File: src/rtl/lif_neuron_grid.sv
// LAYERS x WIDTH grid of leaky integrate-and-fire neurons with 3-tap nearest-neighbour
// connectivity between layers, configured through a single serial shift chain.
module lif_neuron_grid #(
  parameter int WIDTH    = 8,
  parameter int LAYERS   = 3,
  parameter int WEIGHT_W = 4,
  parameter int THR_W    = 6,
  parameter int ACC_W    = 8,
  parameter int REFRAC   = 2
) (
  input  logic             clk,
  input  logic             rst_n,
  input  logic             tick,
  input  logic [WIDTH-1:0] spike_in,
  input  logic             cfg_en,
  input  logic             cfg_data,
  output logic             cfg_out,
  output logic [WIDTH-1:0] spike_out,
  output logic             spike_valid
);

  localparam int CFG_W = 3*WEIGHT_W + THR_W + 2;
  localparam int N     = LAYERS*WIDTH;
  localparam int CHAIN = N*CFG_W;
  localparam int REF_W = (REFRAC > 0) ? $clog2(REFRAC + 1) : 1;
  localparam int EXT_W = ACC_W + 2;

  localparam logic signed [EXT_W-1:0] V_MAX = EXT_W'((2**(ACC_W-1)) - 1);
  localparam logic signed [EXT_W-1:0] V_MIN = EXT_W'(-(2**(ACC_W-1)));

  logic [CHAIN-1:0]     chain_q, chain_d;
  logic [N*ACC_W-1:0]   v_q, v_d, nv;
  logic [N*REF_W-1:0]   ref_q, ref_d, nref;
  logic [N-1:0]         spk_q, spk_d, nspk;
  logic                 spike_valid_q, spike_valid_d;

  genvar gl, gc;
  generate
    for (gl = 0; gl < LAYERS; gl++) begin : g_layer
      logic [WIDTH-1:0] src;
      if (gl == 0) begin : g_src_in
        assign src = spike_in;
      end else begin : g_src_prev
        assign src = spk_q[(gl-1)*WIDTH +: WIDTH];
      end

      for (gc = 0; gc < WIDTH; gc++) begin : g_col
        localparam int NI = gl*WIDTH + gc;

        logic [CFG_W-1:0]           cfg;
        logic signed [WEIGHT_W-1:0] w_l, w_c, w_r;
        logic [THR_W-1:0]           thr;
        logic [1:0]                 leak;
        logic                       tap_l, tap_c, tap_r;
        logic signed [EXT_W-1:0]    sum, v_ext, v_raw;
        logic signed [ACC_W-1:0]    v_cur, v_sat, thr_ext;
        logic [REF_W-1:0]           ref_cur;
        logic                       in_ref, fire;

        assign cfg  = chain_q[NI*CFG_W +: CFG_W];
        assign w_l  = cfg[0 +: WEIGHT_W];
        assign w_c  = cfg[WEIGHT_W +: WEIGHT_W];
        assign w_r  = cfg[2*WEIGHT_W +: WEIGHT_W];
        assign thr  = cfg[3*WEIGHT_W +: THR_W];
        assign leak = cfg[3*WEIGHT_W + THR_W +: 2];

        // Edge columns have no neighbour on the outer side; no wrap-around.
        if (gc == 0) begin : g_no_left
          assign tap_l = 1'b0;
        end else begin : g_left
          assign tap_l = src[gc-1];
        end
        if (gc == WIDTH-1) begin : g_no_right
          assign tap_r = 1'b0;
        end else begin : g_right
          assign tap_r = src[gc+1];
        end
        assign tap_c = src[gc];

        assign sum = (tap_l ? EXT_W'(w_l) : {EXT_W{1'b0}})
                   + (tap_c ? EXT_W'(w_c) : {EXT_W{1'b0}})
                   + (tap_r ? EXT_W'(w_r) : {EXT_W{1'b0}});

        assign v_cur   = v_q[NI*ACC_W +: ACC_W];
        assign ref_cur = ref_q[NI*REF_W +: REF_W];
        assign v_ext   = EXT_W'(v_cur);
        // leak = 0 subtracts all of v, so the neuron keeps no memory.
        assign v_raw   = v_ext - (v_ext >>> leak) + sum;
        assign v_sat   = (v_raw > V_MAX) ? V_MAX[ACC_W-1:0] :
                         (v_raw < V_MIN) ? V_MIN[ACC_W-1:0] : v_raw[ACC_W-1:0];
        assign thr_ext = ACC_W'(thr);

        assign in_ref = (ref_cur != '0);
        assign fire   = (thr != '0) && (v_sat >= thr_ext);

        assign nspk[NI]                = !in_ref && fire;
        assign nv[NI*ACC_W +: ACC_W]   = (in_ref || fire) ? '0 : v_sat;
        assign nref[NI*REF_W +: REF_W] = in_ref ? (ref_cur - REF_W'(1)) :
                                         (fire ? REF_W'(REFRAC) : '0);
      end
    end
  endgenerate

  // Configuration shifting has priority over a time-step and clears all dynamics.
  always_comb begin
    chain_d       = chain_q;
    v_d           = v_q;
    ref_d         = ref_q;
    spk_d         = spk_q;
    spike_valid_d = 1'b0;
    if (cfg_en) begin
      chain_d = {cfg_data, chain_q[CHAIN-1:1]};
      v_d     = '0;
      ref_d   = '0;
      spk_d   = '0;
    end else if (tick) begin
      v_d           = nv;
      ref_d         = nref;
      spk_d         = nspk;
      spike_valid_d = 1'b1;
    end
  end

  always_ff @(posedge clk or negedge rst_n) begin
    if (!rst_n) begin
      chain_q       <= '0;
      v_q           <= '0;
      ref_q         <= '0;
      spk_q         <= '0;
      spike_valid_q <= 1'b0;
    end else begin
      chain_q       <= chain_d;
      v_q           <= v_d;
      ref_q         <= ref_d;
      spk_q         <= spk_d;
      spike_valid_q <= spike_valid_d;
    end
  end

  assign cfg_out     = chain_q[0];
  assign spike_out   = spk_q[N-1 -: WIDTH];
  assign spike_valid = spike_valid_q;

endmodule

File: config.mk
export PLATFORM = asap7
export DESIGN_NAME = lif_neuron_grid
export DESIGN_NICKNAME = d
export VERILOG_FILES = /design/src/rtl/lif_neuron_grid.sv
export SDC_FILE = /design/constraint.sdc
export NUM_CORES = 2
export LEC_CHECK = 0
export ABC_CLOCK_PERIOD_IN_PS = 1010
export BUFFER_PORTS_ARGS = -buffer_cell BUFx2_ASAP7_75t_R
export CAP_MARGIN = 20
export CORE_MARGIN = 1
export CORE_UTILIZATION = 35
export CORNER = BC
export CTS_CLUSTER_DIAMETER = 5
export CTS_CLUSTER_SIZE = 24
export DETAILED_ROUTE_END_ITERATION = 7
export PLACE_DENSITY = 0.61
export SLEW_MARGIN = 20
export SYNTH_ARGS = -nofsm -noshare
export SYNTH_HDL_FRONTEND = slang
export SYNTH_SLANG_ARGS = --single-unit
File: constraint.sdc
# times in ps, capacitances in fF
create_clock -name clk -period 1010 [get_ports clk]
set_input_delay 202 -clock clk [delete_from_list [all_inputs] [get_ports clk]]
set_output_delay 202 -clock clk [all_outputs]
set_load 10 [all_outputs]
File: asap7_excerpts/config.mk
# Excerpt of asap7/config.mk
# The design's config.mk overrides what is set with ?=.
export DONT_USE_CELLS          = *x1p*_ASAP7* *xp*_ASAP7*
export DONT_USE_CELLS          += SDF* ICG*
export IO_PLACER_H             ?= M4
export IO_PLACER_V             ?= M5
export PLACE_DENSITY ?= 0.60
export MIN_ROUTING_LAYER       ?= M2
export MIN_CLK_ROUTING_LAYER   ?= M4
export MAX_ROUTING_LAYER       ?= M7
File: asap7_excerpts/tech.lef
# Excerpt of asap7/lef/asap7_tech_1x_201209.lef
LAYER M2
  TYPE ROUTING ;
  DIRECTION HORIZONTAL ;
  WIDTH 0.018 ;
  PITCH 0.045 0.036 ;
END M2
LAYER M3
  TYPE ROUTING ;
  DIRECTION VERTICAL ;
  PITCH 0.036 ;
  WIDTH 0.018 ;
END M3
LAYER M4
  TYPE ROUTING ;
  DIRECTION HORIZONTAL ;
  PITCH 0.048 ;
  WIDTH 0.024 ;
END M4
LAYER M5
  TYPE ROUTING ;
  DIRECTION VERTICAL ;
  PITCH 0.048 ;
  WIDTH 0.024 ;
END M5
LAYER M6
  TYPE ROUTING ;
  DIRECTION HORIZONTAL ;
  PITCH 0.064 ;
  WIDTH 0.032 ;
END M6
LAYER M7
  TYPE ROUTING ;
  DIRECTION VERTICAL ;
  PITCH 0.064 ;
  WIDTH 0.032 ;
  TYPE ROUTING ;
  DIRECTION VERTICAL ;
END M7
# Excerpt of asap7/lef/asap7sc7p5t_28_R_1x_220121a.lef
SITE asap7sc7p5t
  CLASS CORE ;
  SIZE 0.054 BY 0.270 ;
END asap7sc7p5t
File: asap7_excerpts/setRC.tcl
# Excerpt of asap7/setRC.tcl
# Resistance in kohm and capacitance in fF, per um of wire. Final timing uses extracted values instead.
set_layer_rc -layer M2 -resistance 4.62311E-02 -capacitance 1.84542E-01
set_layer_rc -layer M3 -resistance 3.63251E-02 -capacitance 1.53955E-01
set_layer_rc -layer M4 -resistance 2.03083E-02 -capacitance 1.89434E-01
set_layer_rc -layer M5 -resistance 1.93005E-02 -capacitance 1.71593E-01
set_layer_rc -layer M6 -resistance 1.18619E-02 -capacitance 1.76146E-01
set_layer_rc -layer M7 -resistance 1.25311E-02 -capacitance 1.47030E-01
set_wire_rc -signal -resistance 3.23151E-02 -capacitance 1.73323E-01
set_wire_rc -clock -resistance 5.13971E-02 -capacitance 1.44549E-01
File: asap7_excerpts/cells.lib
/* Parts of the Liberty data used for synthesis and timing (excerpt, values as in the source).
   Cells: for some kinds of gate, the type with the most total area after synthesis. It also covers
   part of the worst setup path after synthesis. Some of that path's arcs have their delay table, in
   full. Where several tables fit an arc's edges, the slowest sets its delay; tables that set no
   delay on this path are left out. Further tables are examples, with their first few index points
   only. Units and nominal conditions, the same in each file, are given once. Other cells,
   attributes and tables are omitted. */
/* asap7/lib/NLDM/asap7sc7p5t_AO_RVT_FF_nldm_211120.lib.gz */
library (asap7sc7p5t_AO_RVT_FF_nldm_211120) {
  delay_model : table_lookup;
  capacitive_load_unit (1,ff);
  leakage_power_unit : "1pW";
  time_unit : "1ps";
  voltage_unit : "1V";
  input_threshold_pct_fall : 50;
  input_threshold_pct_rise : 50;
  nom_temperature : 0;
  nom_voltage : 0.77;
  output_threshold_pct_fall : 50;
  output_threshold_pct_rise : 50;
  slew_lower_threshold_pct_fall : 10;
  slew_lower_threshold_pct_rise : 10;
  slew_upper_threshold_pct_fall : 90;
  slew_upper_threshold_pct_rise : 90;
  operating_conditions (PVT_0P77V_0C) {
    process : 1;
    temperature : 0;
    voltage : 0.77;
  }
  lu_table_template (delay_template_7x7_x1) {
    variable_1 : input_net_transition;
    variable_2 : total_output_net_capacitance;
  }
  cell (AO21x1_ASAP7_75t_R) {
    area : 0.08748;
    pin (Y) {
      direction : output;
      function : "(A1 * A2) + (B)";
      timing () {
        related_pin : "B";
        timing_sense : positive_unate;
        timing_type : combinational;
        when : "(!A1 * A2)";
        cell_fall (delay_template_7x7_x1) {
          index_1 ("5, 10, 20, 40, 80, 160, 320");
          index_2 ("0.72, 1.44, 2.88, 5.76, 11.52, 23.04, 46.08");
          values ( \
            "14.9859, 17.1689, 20.9613, 27.8794, 41.2786, 67.9014, 121.083", \
            "16.1007, 18.2854, 22.0666, 28.9953, 42.4014, 69.0261, 122.209", \
            "18.1893, 20.3957, 24.1997, 31.1317, 44.5267, 71.1549, 124.335", \
            "21.4145, 23.7052, 27.5874, 34.5734, 48.0512, 74.688, 127.859", \
            "26.231, 28.6314, 32.6428, 39.769, 53.2913, 80.0352, 133.199", \
            "33.7709, 36.3984, 40.5847, 47.8101, 61.3779, 88.0961, 141.433", \
            "45.2899, 48.1824, 52.787, 60.49, 74.245, 101.124, 154.347" \
          );
        }
      }
    }
    pin (A1) {
      direction : input;
      capacitance : 0.620008;
    }
    pin (A2) {
      direction : input;
      capacitance : 0.634173;
    }
    pin (B) {
      direction : input;
      capacitance : 0.634463;
    }
  }
}
/* asap7/lib/NLDM/asap7sc7p5t_INVBUF_RVT_FF_nldm_220122.lib.gz */
library (asap7sc7p5t_INVBUF_RVT_FF_nldm_211120) {
  lu_table_template (delay_template_7x7_x1) {
    variable_1 : input_net_transition;
    variable_2 : total_output_net_capacitance;
  }
  cell (BUFx2_ASAP7_75t_R) {
    area : 0.0729;
    pin (Y) {
      direction : output;
      function : "A";
      timing () {
        related_pin : "A";
        timing_sense : positive_unate;
        timing_type : combinational;
        cell_fall (delay_template_7x7_x1) {
          index_1 ("5, 10, 20, 40, 80, 160, 320");
          index_2 ("1.44, 2.88, 5.76, 11.52, 23.04, 46.08, 92.16");
          values ( \
            "13.3951, 15.6055, 19.421, 26.363, 39.8217, 66.6058, 120.096", \
            "15.033, 17.2451, 21.0313, 27.9712, 41.4448, 68.2199, 121.71", \
            "18.1586, 20.3794, 24.1683, 31.066, 44.5322, 71.325, 124.821", \
            "22.9131, 25.2633, 29.1814, 36.1697, 49.6531, 76.4239, 129.922", \
            "29.5341, 32.0679, 36.0939, 43.2757, 56.7233, 83.4518, 136.725", \
            "38.7051, 41.5085, 45.8997, 53.2235, 66.7106, 93.3994, 146.873", \
            "51.8613, 55.0698, 59.9474, 67.7138, 81.4166, 108.192, 161.789" \
          );
        }
      }
    }
    pin (A) {
      direction : input;
      capacitance : 0.577042;
    }
  }
}
/* asap7/lib/NLDM/asap7sc7p5t_OA_RVT_FF_nldm_211120.lib.gz */
library (asap7sc7p5t_OA_RVT_FF_nldm_211120) {
  cell (OA21x2_ASAP7_75t_R) {
    area : 0.10206;
    leakage_power () {
      value : 118.393;
    }
    pin (Y) {
      direction : output;
      function : "(A1 * B) + (A2 * B)";
    }
    pin (A1) {
      direction : input;
      capacitance : 0.618357;
    }
    pin (A2) {
      direction : input;
      capacitance : 0.64849;
    }
    pin (B) {
      direction : input;
      capacitance : 0.636321;
    }
  }
}
/* asap7/lib/NLDM/asap7sc7p5t_SIMPLE_RVT_FF_nldm_211120.lib.gz */
library (asap7sc7p5t_SIMPLE_RVT_FF_nldm_250407) {
  lu_table_template (delay_template_7x7) {
    variable_1 : input_net_transition;
    variable_2 : total_output_net_capacitance;
  }
  power_lut_template (power_template_7x7) {
    variable_1 : input_transition_time;
    variable_2 : total_output_net_capacitance;
  }
  cell (FAx1_ASAP7_75t_R) {
    area : 0.20412;
    cell_leakage_power : 145.43;
    leakage_power () {
      value : 145.43;
    }
    pin (CON) {
      direction : output;
      function : "(!A * !B) + (!A * !CI) + (!B * !CI)";
      timing () {
        related_pin : "B";
        timing_sense : negative_unate;
        timing_type : combinational;
        when : "(A * !CI)";
        cell_fall (delay_template_7x7) {
          index_1 ("5, 10, 20, 40, 80, 160, 320");
          index_2 ("0.72, 1.44, 2.88, 5.76, 11.52, 23.04, 46.08");
          values ( \
            "12.1861, 15.2073, 21.0889, 32.6636, 55.6638, 101.554, 193.231", \
            "13.5649, 16.6264, 22.5406, 34.1489, 57.1813, 103.072, 194.743", \
            "16.4631, 19.5495, 25.5166, 37.1757, 60.2426, 106.16, 197.9", \
            "20.6092, 24.6017, 31.4497, 43.2832, 66.3856, 112.353, 204.113", \
            "25.8589, 31.0732, 40.0173, 54.7213, 78.7286, 124.796, 216.546", \
            "32.4544, 39.1303, 50.9079, 70.1177, 100.903, 149.663, 241.499", \
            "40.5591, 49.2932, 64.423, 89.4642, 129.897, 192.978, 291.575" \
          );
        }
      }
      internal_power () {
        related_pin : "CI";
        rise_power (power_template_7x7) {
          index_1 ("5, 10");
          index_2 ("0.72, 1.44, 2.88");
          values ( \
            "0.563796, 0.567679, 0.570539", \
            "0.555499, 0.561588, 0.566847" \
          );
        }
      }
    }
    pin (SN) {
      direction : output;
      function : "(A * B * !CI) + (A * !B * CI) + (!A * B * CI) + (!A * !B * !CI)";
    }
    pin (A) {
      direction : input;
      capacitance : 2.04328;
    }
    pin (B) {
      direction : input;
      capacitance : 2.24198;
    }
    pin (CI) {
      direction : input;
      capacitance : 1.65129;
    }
  }
  cell (NAND2x1_ASAP7_75t_R) {
    area : 0.08748;
    cell_leakage_power : 73.0228;
    leakage_power () {
      value : 73.0228;
    }
    pin (Y) {
      direction : output;
      function : "(!A) + (!B)";
    }
    pin (A) {
      direction : input;
      capacitance : 1.07898;
    }
    pin (B) {
      direction : input;
      capacitance : 1.08055;
    }
  }
  cell (XNOR2x2_ASAP7_75t_R) {
    area : 0.16038;
    cell_leakage_power : 154.365;
    leakage_power () {
      value : 154.365;
    }
    pin (Y) {
      direction : output;
      function : "(A * B) + (!A * !B)";
    }
    pin (A) {
      direction : input;
      capacitance : 1.08224;
    }
    pin (B) {
      direction : input;
      capacitance : 1.01434;
    }
  }
}
/* asap7/lib/NLDM/asap7sc7p5t_SEQ_RVT_FF_nldm_220123.lib */
library (asap7sc7p5t_SEQ_RVT_FF_nldm_220123) {
  power_lut_template (passive_power_template_7x1) {
    variable_1 : input_transition_time;
  }
  cell (DFFASRHQNx1_ASAP7_75t_R) {
    area : 0.37908;
    leakage_power () {
      value : 190.671;
    }
    pin (QN) {
      direction : output;
      function : "IQN";
    }
    pin (CLK) {
      direction : input;
      capacitance : 0.503152;
      internal_power () {
        when : "(!D * !RESETN * !SETN * !QN)";
        rise_power (passive_power_template_7x1) {
          index_1 ("5, 10, 20");
          values ( \
            "0.3345, 0.32966, 0.324972" \
          );
        }
      }
    }
    pin (D) {
      direction : input;
      capacitance : 0.623429;
    }
    pin (RESETN) {
      direction : input;
      capacitance : 0.802909;
    }
    pin (SETN) {
      direction : input;
      capacitance : 1.16446;
    }
    ff (IQN,IQNN) {
      clear : "!SETN";
      clocked_on : "CLK";
      next_state : "!D";
      preset : "!RESETN";
    }
  }
}
**Cells and area after synthesis, for the excerpt's cell types**

Instances and area:

| library cell | count | area (um^2) |
|---|---|---|
| DFFASRHQNx1 | 745 | 282.415 |
| FAx1 | 357 | 72.871 |
| OA21x2 | 690 | 70.421 |
| XNOR2x2 | 436 | 69.926 |
| NAND2x1 | 738 | 64.560 |
| AO21x1 | 370 | 32.368 |
| BUFx2 | 327 | 23.838 |
| other types (42) | 3161 | 295.085 |
| all cells | 6824 | 911.483 |

**Cell delays on the worst setup path before layout**

No wires, ideal clock.

- Path kind: input to register
- Input arrival: 202.0 ps

Arcs:

| library cell | arc | transitions | input transition (ps) | load capacitance (fF) | arc delay (ps) |
|---|---|---|---|---|---|
| BUFx2 | A -> Y | fall -> fall | 0.0 | 4.58 | 16.2 |
| BUFx2 | A -> Y | fall -> fall | 14.4 | 6.89 | 23.8 |
| NAND2x1 | B -> Y | fall -> rise | 20.1 | 1.65 | 13.5 |
| FAx1 | CI -> SN | rise -> fall | 16.1 | 2.24 | 48.7 |
| FAx1 | B -> CON | fall -> rise | 41.2 | 2.24 | 33.8 |
| FAx1 | CON -> SN | rise -> fall | 45.5 | 0.68 | 14.1 |
| INVx1 | A -> Y | fall -> rise | 24.9 | 2.24 | 15.2 |
| FAx1 | B -> CON | rise -> fall | 19.2 | 2.73 | 24.6 |
| FAx1 | CON -> SN | fall -> rise | 35.6 | 2.24 | 23.8 |
| FAx1 | B -> CON | rise -> fall | 50.8 | 1.32 | 25.6 |
| AO21x1 | B -> Y | fall -> fall | 31.0 | 2.37 | 24.7 |
| AOI22x1 | B1 -> Y | fall -> rise | 15.6 | 1.65 | 14.3 |
| FAx1 | CI -> SN | rise -> fall | 28.5 | 4.65 | 82.7 |
| NAND2x1 | A -> Y | fall -> rise | 69.6 | 1.24 | 23.8 |
| AOI21x1 | B -> Y | rise -> fall | 25.5 | 0.65 | 8.5 |
| OR3x1 | C -> Y | fall -> fall | 11.6 | 0.90 | 21.6 |
| AO211x2 | B -> Y | fall -> fall | 9.8 | 1.10 | 17.4 |
| AOI22x1 | B1 -> Y | fall -> rise | 7.1 | 1.16 | 11.0 |
| AO221x1 | C -> Y | rise -> rise | 21.0 | 0.89 | 18.6 |
| AO211x2 | B -> Y | rise -> rise | 10.7 | 0.61 | 17.5 |
| AND3x1 | B -> Y | rise -> rise | 7.2 | 5.67 | 32.0 |
| AO32x1 | B1 -> Y | rise -> rise | 37.2 | 0.62 | 24.1 |

- Arrival time: 737.5 ps
- Data required time: 995.0 ps
- Path slack: 257.5 ps

==> run summary <==
htree depth = 3
Slew Viols, Final = 0
Seq/Total Area, Yosys = 30.98%
Die Y = 53.03 µm
Gates resized, CTS repair = 0
CTS tree = built
Post CTS Setup Buffer Count = 0
CP dominant cell by count = FAx1
post-detail-place hpwl = 12.78 mm
final setup fails = 0
top cell type's share of synthesized area = 30.98%
Hold Crit Class = register to register
IO Port Bufs = 22
DRT Pass-1 Iters = 4
Slew @ Worst Pin = 217.7 ps
M3 usage = 15.46%
post-route minimum period = 720.9 ps
top_reg_cell synth = DFFASRHQNx1
commonest non-fill, non-tap cells in the layout = INVx1 (921), DFFASRHQNx1 (745), TIEHIx1 (745)
RePlAce Congestion = 0.5810
gr ovfl total = 0
first-pass GRT wire length = 28.78 mm
Startpoint Class = register
synthesized flop and latch total = 745
Syn Inst Count = 6824
Initial Util = 35.23%
final hold violation count = 0
Final period util = 71.38%
CTS Sinks = 745
drt wl/cell = 2.198 µm
largest net degree at the start of global routing = 118
CTS max path bufs = 3
slowest stage cell, crit path = DFFASRHQNx1
kind of critical path = register to register
CTS root buf = BUFx16f
status = complete, no violations
Layout Skew = 14.67 ps
Clock Pin Slew Worst Setup and Hold Paths = 11 ps
Mapped Area = 911.5 µm²
via count = 61420
IO Count = 23
routed vias/inst = 7.610
CP max stage delay = 87 ps
Max Cap Viol = 0
Synth area leaders = DFFASRHQNx1 (31%), FAx1 (8.0%), OA21x2 (7.7%)
highest net fanout along the worst path = 20
nets = 7771
crit path cell chain = NAND2x1 > OA211x2 > AO21x1 > FAx1 > FAx1 > INVx1 > FAx1 > NOR2x1 > FAx1 > INVx1 > FAx1 > INVx1 > FAx1 > MAJx2 > MAJx2 > XNOR2x2 > OR3x1 > OA211x2 > OA21x2 > OA21x2 > OA21x2 > OR2x2 > OAI22x1
die area = 2812 µm²
total number of yosys warnings = 1
M2 Track Usage GR = 18.75%
CTS buffer count = 117
fraction of layout cells with a size suffix above 1 = 32.50%
DIE WIDTH = 53.03 µm
Buf+Inv Stages, Crit Path = 3
DRT Wirelength = 17.74 mm
area leader, netlist = DFFASRHQNx1
cts-stage hold buffer count = 0
Area growth syn-to-layout = 10.89%
Iter 0 DRT Violations = 1488
critical path arrival = 782 ps
Top Family by Delay on Critical Path = adder cells
FFs w/ async S/R, synth = 100.0%
Antenna Violating Nets Remaining = 0
row cnt = 188
setup_tns = 0 ps
Req. time, crit path = 1071 ps
# diodes = 0
Slew HR = 31.98%
DRC viols = 0
RSZ-0062 raised after global routing = no
Clock Latency Late Sink = 87 ps
library cells used by synthesis = 49
leading cell type in the layout, fill and taps excluded = INVx1
most used routing layer in global routing = M2
vias in the first global route = 56790
Mean Syn Cell Area = 0.1336 µm²
GRT Resource Usage Total = 7.481%
f_max = 1.387 GHz
GR Util M4 = 1.218%
CP Capture Type = register
Core ar. = 2588 µm²
## synthesized netlist by cell type, types with 21 or more instances
cell type,number
OR4x1,32
OAI21x1,89
AND4x1,48
OR2x2,189
AOI21x1,83
MAJx2,224
AND3x1,139
OA211x2,154
AND5x1,26
AND2x2,252
AO22x1,45
OAI22x1,100
XNOR2x2,436
OA21x2,690
FAx1,357
INVx1,923
AO32x1,130
NAND2x1,738
NOR2x1,254
AO221x1,50
BUFx2,327
XOR2x2,86
OA22x2,45
AO21x1,370
OR3x1,115
AOI211x1,21
DFFASRHQNx1,745
## final timing paths
kind	start	endpoint	slack (ps)	cells past startpoint
setup / recovery	chain_q[299]$_DFFE_PN0P_	v_q[115]$_DFFE_PN0P_	289	23
hold / removal	v_q[144]$_DFFE_PN0P_	v_q[144]$_DFFE_PN0P_	39	1
setup reg to reg	chain_q[299]$_DFFE_PN0P_	v_q[115]$_DFFE_PN0P_	289	23
hold reg to reg	v_q[144]$_DFFE_PN0P_	v_q[144]$_DFFE_PN0P_	39	1
max in group asynchronous	rst_n	chain_q[437]$_DFFE_PN0P_	615	4
min in group asynchronous	rst_n	chain_q[148]$_DFFE_PN0P_	119	1
## cell families after synthesis
logic type | after synthesis | synth area share, %
buffers and inverters | 1268 | 7.249
AOI/OAI and AO/OA | 1873 | 23.30
adders and majority gates | 581 | 11.22
xor gates and xnor gates | 522 | 9.185
other | 1 | 0.004799
and+or+nand+nor | 1834 | 18.06
DFF | 745 | 30.98
## routing by layer
layer | routed length (µm) | part of all wire, %
M5 | 264 | 1.5
M2 | 7239 | 41
M3 | 9022 | 51
M7 | 0 | 0
M4 | 1217 | 6.9
M6 | 0 | 0
## area by class of cell
class | count | area (µm²)
multi-input combinational | 4810 | 563.0
timing repair buffer | 59 | 7.203
tap | 566 | 16.50
fill | 12100 | 1577
inverter | 923 | 40.42
sequential | 745 | 282.4
clock inverter | 86 | 15.44
tie | 745 | 32.59
clock buffer | 137 | 53.16
## stage by stage
stage / worst slack (ps) / std cells / hold WS, ps / area [µm²] / util (%)
6_report: 289.1 / 8071 / 38.86 / 1011 / 39.06
3_5_place_dp: 225.6 / 7843 / 38.48 / 940.6 / 36.35
2_1_floorplan: 257.5 / 7568 / 37.36 / 944.0 / -
5_1_grt: 263.4 / 8071 / 39.84 / 1011 / 39.06
4_1_cts: 289.6 / 8066 / 38.76 / 1009 / 39.00
3_3_place_gp: 225.4 / 7842 / 38.21 / 940.2 / 36.34
## registers in the layout, summed over array words and instances, names as in the netlist
name         count
chain_q        480
ref_q           48
spike_valid      1
spk_q           24
v_q            192
Power is not shown: default switching activity piles up to over one toggle a cycle in this logic, so the estimate is an artifact.
